<file path="src/rtl/sand_pkg.sv">
// Shared types and geometry for the falling-sand VRAM path.
package sand_pkg;

    typedef enum logic [1:0] {SRC_NONE, SRC_DISP, SRC_PHYS, SRC_DRAW} vram_src_t;
    typedef enum logic {ARB, PHYS_LOCK} vram_arb_state_t;

    localparam int SAND_COLS  = 640;
    localparam int SAND_ROWS  = 480;
    localparam int VRAM_DEPTH = SAND_COLS * SAND_ROWS;

endpackage

</file>
<file path="src/rtl/vram_arbiter.sv">
// Three-way arbiter for the single-port sand VRAM: display > aged draw > physics > draw,
// with a physics lock for atomic RMW and a tagged 1-cycle read return path.
module vram_arbiter
    import sand_pkg::*;
#(
    parameter int VRAM_ADDR_WIDTH = 19,
    parameter int VRAM_DATA_WIDTH = 1,
    parameter int ACTIVE_COLUMNS  = SAND_COLS,
    parameter int ACTIVE_ROWS     = SAND_ROWS,
    parameter int DRAW_MAX_WAIT   = 8
)(
    input  logic                       clk_i,
    input  logic                       reset_ni,
    input  logic                       disp_req_i,
    input  logic [VRAM_ADDR_WIDTH-1:0] disp_addr_i,
    output logic                       disp_gnt_o,
    output logic                       disp_rvalid_o,
    output logic [VRAM_DATA_WIDTH-1:0] disp_rdata_o,
    input  logic                       phys_req_i,
    input  logic                       phys_we_i,
    input  logic [VRAM_ADDR_WIDTH-1:0] phys_addr_i,
    input  logic [VRAM_DATA_WIDTH-1:0] phys_wdata_i,
    input  logic                       phys_lock_i,
    output logic                       phys_gnt_o,
    output logic                       phys_rvalid_o,
    output logic [VRAM_DATA_WIDTH-1:0] phys_rdata_o,
    input  logic                       draw_req_i,
    input  logic [VRAM_ADDR_WIDTH-1:0] draw_addr_i,
    input  logic [VRAM_DATA_WIDTH-1:0] draw_wdata_i,
    output logic                       draw_gnt_o,
    output logic                       vram_en_o,
    output logic                       vram_we_o,
    output logic [VRAM_ADDR_WIDTH-1:0] vram_addr_o,
    output logic [VRAM_DATA_WIDTH-1:0] vram_wdata_o,
    input  logic [VRAM_DATA_WIDTH-1:0] vram_rdata_i,
    output logic                       addr_err_o
);

    localparam int AGE_W = $clog2(DRAW_MAX_WAIT + 1);
    localparam logic [VRAM_ADDR_WIDTH:0] DEPTH = (VRAM_ADDR_WIDTH+1)'(ACTIVE_COLUMNS * ACTIVE_ROWS);

    vram_arb_state_t             r_state, w_state_nxt;
    logic [AGE_W-1:0]            r_age;
    logic                        w_age_hi, w_locked, w_in_range, w_issue, w_we;
    vram_src_t                   w_src;
    logic [VRAM_ADDR_WIDTH-1:0]  w_addr;
    logic [VRAM_DATA_WIDTH-1:0]  w_wdata, w_rd;
    logic                        r_en, r_we, r_err;
    logic [VRAM_ADDR_WIDTH-1:0]  r_addr;
    logic [VRAM_DATA_WIDTH-1:0]  r_wdata, r_disp_hold, r_phys_hold;
    vram_src_t                   r_tag1, r_tag2;
    logic                        r_oor1, r_oor2;

    assign w_age_hi = (r_age >= AGE_W'(DRAW_MAX_WAIT));
    // Lock only binds while phys keeps asserting it; the release cycle already arbitrates openly.
    assign w_locked = (r_state == PHYS_LOCK) && phys_lock_i;

    always_comb begin
        w_src       = SRC_NONE;
        w_we        = 1'b0;
        w_addr      = '0;
        w_wdata     = '0;
        w_state_nxt = ARB;
        if (!reset_ni)                             w_src = SRC_NONE;
        else if (disp_req_i)                       w_src = SRC_DISP;
        else if (!w_locked && draw_req_i && w_age_hi) w_src = SRC_DRAW;
        else if (phys_req_i)                       w_src = SRC_PHYS;
        else if (!w_locked && draw_req_i)          w_src = SRC_DRAW;
        case (w_src)
            SRC_DISP: w_addr = disp_addr_i;
            SRC_PHYS: begin w_we = phys_we_i; w_addr = phys_addr_i; w_wdata = phys_wdata_i; end
            SRC_DRAW: begin w_we = 1'b1;      w_addr = draw_addr_i; w_wdata = draw_wdata_i; end
            default:  ;
        endcase
        if (w_locked || (w_src == SRC_PHYS && phys_lock_i))
            w_state_nxt = PHYS_LOCK;
    end

    assign disp_gnt_o = (w_src == SRC_DISP);
    assign phys_gnt_o = (w_src == SRC_PHYS);
    assign draw_gnt_o = (w_src == SRC_DRAW);
    assign w_in_range = ({1'b0, w_addr} < DEPTH);
    assign w_issue    = (w_src != SRC_NONE) && w_in_range;

    always_ff @(posedge clk_i) begin
        if (!reset_ni) begin
            r_state     <= ARB;
            r_age       <= '0;
            r_en        <= 1'b0;
            r_we        <= 1'b0;
            r_addr      <= '0;
            r_wdata     <= '0;
            r_err       <= 1'b0;
            r_tag1      <= SRC_NONE;
            r_tag2      <= SRC_NONE;
            r_oor1      <= 1'b0;
            r_oor2      <= 1'b0;
            r_disp_hold <= '0;
            r_phys_hold <= '0;
        end else begin
            r_state <= w_state_nxt;
            if (!draw_req_i || draw_gnt_o) r_age <= '0;
            else if (!w_age_hi)            r_age <= r_age + 1'b1;
            r_en    <= w_issue;
            r_we    <= w_issue && w_we;
            r_addr  <= w_issue ? w_addr : '0;
            r_wdata <= w_issue ? w_wdata : '0;
            r_err   <= (w_src != SRC_NONE) && !w_in_range;
            // Out-of-range reads still return a beat so the requester is never left waiting.
            r_tag1  <= (w_src != SRC_NONE && !w_we) ? w_src : SRC_NONE;
            r_oor1  <= !w_in_range;
            r_tag2  <= r_tag1;
            r_oor2  <= r_oor1;
            if (r_tag2 == SRC_DISP) r_disp_hold <= w_rd;
            if (r_tag2 == SRC_PHYS) r_phys_hold <= w_rd;
        end
    end

    assign w_rd          = r_oor2 ? '0 : vram_rdata_i;
    assign disp_rvalid_o = (r_tag2 == SRC_DISP);
    assign phys_rvalid_o = (r_tag2 == SRC_PHYS);
    assign disp_rdata_o  = disp_rvalid_o ? w_rd : r_disp_hold;
    assign phys_rdata_o  = phys_rvalid_o ? w_rd : r_phys_hold;
    assign vram_en_o     = r_en;
    assign vram_we_o     = r_we;
    assign vram_addr_o   = r_addr;
    assign vram_wdata_o  = r_wdata;
    assign addr_err_o    = r_err;

endmodule

</file>
<file path="config.mk">
export PLATFORM = ihp-sg13g2
export DESIGN_NAME = vram_arbiter
export DESIGN_NICKNAME = d
export VERILOG_FILES = /design/src/rtl/sand_pkg.sv /design/src/rtl/vram_arbiter.sv
export SDC_FILE = /design/constraint.sdc
export NUM_CORES = 1
export LEC_CHECK = 0
export CAP_MARGIN = 30
export CORE_MARGIN = 24
export CORE_UTILIZATION = 55
export CTS_CLUSTER_DIAMETER = 50
export DETAILED_ROUTE_END_ITERATION = 8
export DONT_BUFFER_PORTS = 1
export HOLD_SLACK_MARGIN = 0.06
export PLACE_DENSITY_LB_ADDON = 0.2
export SLEW_MARGIN = 15
export SYNTH_ARGS = -nofsm -noshare
export SYNTH_HDL_FRONTEND = slang
export SYNTH_SLANG_ARGS = --single-unit
export TNS_END_PERCENT = 50
</file>
<file path="constraint.sdc">
create_clock -name clk_i -period 1.5 [get_ports clk_i]
set_clock_uncertainty 0.1 [all_clocks]
set_input_delay 0.075 -clock clk_i [delete_from_list [all_inputs] [get_ports clk_i]]
set_output_delay 0.075 -clock clk_i [all_outputs]
set_load 0.02 [all_outputs]
</file>
==> out/qor.yml, run 1 <==
final_nets: 388
netlist_top_cells_count: "dfrbpq_1 (35), nand2_1 (34), a221oi_1 (14)"
grt_pass1_vias: 1913
synth.distinct_cells: 33
fin_util_pct: 84.8
finalWeightedCongestion: 0.569
dp_cells: 241
peakVddDrop_mv: 5.87
start_kind: "flop"
setup_viol: 22
fin_cells: 324
vias_per_cell: 6.14
drv_slew: 0
power_density_nw_per_um2: 427
grt_pass1_wl_um: 15100
firstDrtPassIters: 4
pin_count: 97
cp-end-kind: "flop"
antenna_found_initial: 0
hold_violations: 0
finalCritPeriodShare_pct: 107
grt.overflow.total: 0
seq_area_frac_synth_pct: 50.7
coreArea_um2: 5910
hold-worst-slack_ns: 0.0741
num_vias: 1988
avgRoutedWirePerCell_um: 33.4
syn2layout_area_growth_pct: 48.2
p_int_mw: 1.73
clk_pin_slew_ns: 0.04
setup_ws_ns: -0.111
synth_largest_area_cell: "dfrbpq_1"
drive_above_1_share_pct: 15.1
drv_fanout: 0
top_layer: "Metal4"
drt-total-wl_um: 10800
die_w_um: 126
io_buffer_count: 0
grt_max_degree: 10
drc: 0
fmax_ghz: 0.621
dp_slack_ns: -0.0907
combPwrFrac_pct: 14.5
crit_required_ns: 1.49
cts_root_buf: "buf_4"
clk_latency_ns: 0.22
cts.sinks: 35
ff_latch_area_um2: 1710
cts_buffers: 9
critPathKind: "reg -> reg"
metal4_length_um: 1130
worst_pin_slew_ns: 0.263
clkPwrFrac_pct: 21.7
diodes: 0
cts_tree: "built"
syn_inst: 191
cp.arrival_ns: 1.60
p_leak_nw: 103
ys_seq_elements: 35
nWellTaps: 0
num_rows: 20
die_h_um: 126
min_path_type: "in -> reg"
switching_share_pct: 19.1
yosysTopAreaCellShare_pct: 50.7
fin_setup_tns_ns: -1.46
multi_input_area_um2: 1550
path_max_fanout: 4
max_slew_margin_pct: 89.5
ctsHtreeMaxLevel: 3
die_area_um2: 16000
fillers: 197
clockBufferDepth: 2
syn_area_per_cell_um2: 17.7
violations: "negative setup slack"
place_hpwl_um: 7170
synthFlopType: "dfrbpq_1"
seqPwrFrac_pct: 63.8
synth_top_cells_by_area: "dfrbpq_1 (51%), nand2_1 (7.3%), mux2_1 (6.4%)"
maxCapViolCount: 0
grt.total_usage_pct: 9.16
netlist_area_um2: 3380
wl_metal2_um: 5600
status: "complete, but fails checks"
metal3_length_um: 4080
start_util_pct: 57.2
switchingPower_mw: 0.409
ant_nets: 0
rsz0062_at_grt: "true"
fin_crit_ns: 1.61
synth_most_common_cell: "dfrbpq_1"
yosys_warnings: 1
drt_iter0_markers: 209
==> path summary, 6_finish.rpt <==
kind,depth (start not counted),from,to,slack (ns)
worst min-delay path,5,disp_req_i,vram_addr_o[17]$_SDFF_PN0_,0.07
worst max-delay path,9,r_age[3]$_SDFFE_PP0N_,addr_err_o$_SDFF_PN0_,-0.11
worst max register to register,9,r_age[3]$_SDFFE_PP0N_,addr_err_o$_SDFF_PN0_,-0.11
worst min register to register,1,r_tag1[1]$_SDFF_PN0_,r_tag2[1]$_SDFF_PN0_,0.18
==> per-stage QoR <==
stage | total power [mW] | area [µm²]
after floorplan | 1.51 | 3630
after global placement | 1.54 | 3730
after detailed placement | 1.55 | 3730
after CTS | 2.10 | 4850
after global routing | 2.21 | 5010
final | 2.14 | 5010
==> state kept, by name, indices dropped and copies added (netlist names) <==
register,cells
r_state,1
r_tag2,2
vram_en_o,1
vram_we_o,1
r_disp_hold,1
r_tag1,2
addr_err_o,1
r_oor2,1
vram_wdata_o,1
r_phys_hold,1
r_age,4
vram_addr_o,19
==> cell families after synthesis <==
logic type | count (synthesis) | share of synthesized area [%]
and+or+nand+nor | 82 | 21.2
AOI/OAI and AO/OA | 36 | 12.3
DFF | 35 | 50.7
muxes | 19 | 10.6
buffers and inverters | 16 | 4.13
xor gates and xnor gates | 2 | 0.858
other | 1 | 0.215
==> routing by layer <==
metal / vias to the layer above / GRT usage, %
Metal5: - / 0
Metal4: 0 / 1.56
Metal3: 131 / 11.7
Metal2: 924 / 25.2
Metal1: 933 / -
==> power groups by stage <==
stage	Combinational, mW	Sequential [mW]	Clock [mW]
after global placement	0.160	1.38	0
final	0.311	1.37	0.463
after floorplan	0.135	1.37	0
after CTS	0.272	1.37	0.459
after detailed placement	0.167	1.38	0
after global routing	0.332	1.37	0.507
==> what timing repair did <==
item                                    CTS  global route
hold buffers                             55             0
pin swaps                                 2             9
endpoints found under the setup margin   19            23
setup buffers                             6            10
hold endpoints to repair                 32             0
gates resized for setup                   7            21
==> worst max-delay path: stages, from the launching register on <==
cell and delay, ns:
dfrbpq_1 0.19, nand2b_2 0.10, nand3_1 0.12, buf_2 0.14, mux2_2 0.17, a22oi_1 0.06, o21ai_1 0.22, buf_2 0.16
buf_2 0.09, a21o_1 0.11
==> placed cells by master (no fill, tap or decap), types with 6 or more instances in the layout <==
cell type	count
nand2_1	34
buf_2	12
o21ai_1	8
nor2_1	11
buf_1	24
inv_1	7
tiehi	35
dfrbpq_1	35
a221oi_1	14
and2_1	8
nor2b_1	6
dlygate4sd3_1	55
mux2_2	7
mux2_1	12
buf_4	14
==> cell type report <==
class	instances	share of cell area [%]
clock buffer	9	2.61
clock inverter	5	0.543
inverter	2	0.217
multi-input combinational	139	30.9
sequential	35	34.2
tie	35	5.07
timing repair buffer	99	26.4
No activity file was read; power rests on OpenSTA's default activity.
==> inputs of run 2 (changes only) <==
Clock period 1.5 ns to 1.35 ns, I/O delays scaled along.
==> run 2 against run 1 <==
  * The run still ends with negative setup slack unresolved
  * Sequential power increased by 11%
  * Utilization increased by 3.0 points
  * Non-clock buffer count increased by 12
  * Combinational power increased by 15%
  * Total power increased by 11%
==> out/qor.yml, run 2 (synthesis gave the netlist of run 1 again) <==
hold_violations: 0
syn2layout_area_growth_pct: 53.4
num_vias: 1995
cts_tree: "built"
drv_slew: 0
fin_setup_tns_ns: -2.52
layout_common_cells: "dlygate4sd3_1 (60), tiehi (35), dfrbpq_1 (34)"
fin_cells: 336
rsz0062_at_grt: "true"
fin_util_pct: 87.7
crit_required_ns: 1.32
worst_pin_slew_ns: 0.240
clkPwrFrac_pct: 21.0
power_density_nw_per_um2: 458
io_buffer_count: 0
clk_pin_slew_ns: 0.04
drt_iter0_markers: 218
ctsHtreeMaxLevel: 3
min_path_type: "in -> reg"
use_metal4_pct: 0.675
p_leak_nw: 100
dpl_cell_area_um2: 3840
die_h_um: 126
grt_pass1_vias: 1874
largest_reg_flops: 19
switchingPower_mw: 0.439
drv_fanout: 0
grt.overflow.total: 0
hold-worst-slack_ns: 0.137
peakVddDrop_mv: 7.35
combPwrFrac_pct: 15.0
stdcell_area_um2: 5190
antenna_found_initial: 0
ant_nets: 0
switching_share_pct: 18.5
grt.total_usage_pct: 8.70
max_slew_margin_pct: 90.4
start_kind: "flop"
cts_buffers: 9
vias_per_cell: 5.94
diodes: 0
dp_slack_ns: -0.0716
firstDrtPassIters: 5
grt_pass1_wl_um: 14500
finalCritPeriodShare_pct: 110
drive_above_1_share_pct: 15.5
maxCapViolCount: 0
finalWeightedCongestion: 0.586
dp_cells: 249
start_util_pct: 57.2
cp.arrival_ns: 1.46
pin_count: 97
clockBufferDepth: 2
cp-end-kind: "flop"
grt_use_metal3_pct: 11.5
die_w_um: 126
die_area_um2: 16000
critPathKind: "reg -> reg"
setup_ws_ns: -0.139
fin_crit_ns: 1.49
layout_commonest_cell: "dlygate4sd3_1"
place_hpwl_um: 6960
p_total_mw: 2.37
violations: "negative setup slack"
final_nets: 400
p_int_mw: 1.94
avgRoutedWirePerCell_um: 31.4
fmax_ghz: 0.672
setup_viol: 24
top_usage_layer: "Metal2"
grt_max_degree: 10
slowest_stage: "dfrbpq_2"
cts.sinks: 35
clk_latency_ns: 0.22
grt_use_metal2_pct: 24.2
fillers: 170
status: "complete, but fails checks"
cts_root_buf: "buf_4"
path_cells: "buf_8 > nand3b_1 > and3_2 > buf_4 > buf_8 > a22oi_1 > o21ai_1 > buf_4 > a221oi_1"
path_max_fanout: 8
drc: 0
num_rows: 20
nWellTaps: 0
drt-total-wl_um: 10600
cpPeakStageDelay_ns: 0.20
coreArea_um2: 5910
seqPwrFrac_pct: 63.9
[run 2: area by class of cell]
| type | instances | area, µm² | area share [%] |
|---|---|---|---|
| clock buffers | 9 | 131 | 2.52 |
| clock inverters | 5 | 27.2 | 0.524 |
| inverters | 2 | 10.9 | 0.210 |
| multi-input cells | 139 | 1540 | 29.7 |
| flip-flops and latches | 35 | 1720 | 33.1 |
| tie cells | 35 | 254 | 4.90 |
| repair buffers | 111 | 1510 | 29.1 |
[run 2: worst max-delay path: cells and delay by family (launching register included)]
| family | cells | cell delay (ns) |
|---|---|---|
| AO/OA/AOI/OAI | 3 | 0.38 |
| buffers and inverters | 4 | 0.37 |
| flip-flops | 1 | 0.20 |
| AND/OR/NAND/NOR | 2 | 0.29 |
[run 2: power groups by stage]
| stage | clock network, mW | registers [mW] | logic [mW] |
|---|---|---|---|
| 3_5_place_dp | 0 | 1.53 | 0.195 |
| 3_3_place_gp | 0 | 1.53 | 0.189 |
| 6_report | 0.500 | 1.52 | 0.357 |
| 2_1_floorplan | 0 | 1.52 | 0.150 |
| 5_1_grt | 0.552 | 1.52 | 0.381 |
| 4_1_cts | 0.511 | 1.52 | 0.319 |
[run 2: routing by layer]
| layer | part of all wire [%] | routed length (µm) |
|---|---|---|
| Metal2 | 53 | 5600 |
| Metal3 | 38 | 3990 |
| Metal4 | 9.1 | 958 |
| Metal5 | 0.019 | 2 |
[run 2: worst paths after layout]
check	depth (start not counted)	slack [ns]	end	start
setup / recovery	9	-0.14	vram_addr_o[13]$_SDFF_PN0_	r_state$_SDFF_PN0_
hold / removal	4	0.14	vram_addr_o[2]$_SDFF_PN0_	reset_ni
setup reg to reg	9	-0.14	vram_addr_o[13]$_SDFF_PN0_	r_state$_SDFF_PN0_
hold reg to reg	1	0.18	r_tag2[0]$_SDFF_PN0_	r_tag1[0]$_SDFF_PN0_
[run 2: what timing repair did]
| item | 4_1_cts | 5_1_grt |
|---|---|---|
| pin swaps | 8 | 7 |
| hold endpoints to repair | 34 | 0 |
| setup buffers | 8 | 4 |
| resized for setup | 6 | 15 |
| endpoints found under the setup margin | 21 | 27 |
| hold buffers | 60 | 0 |
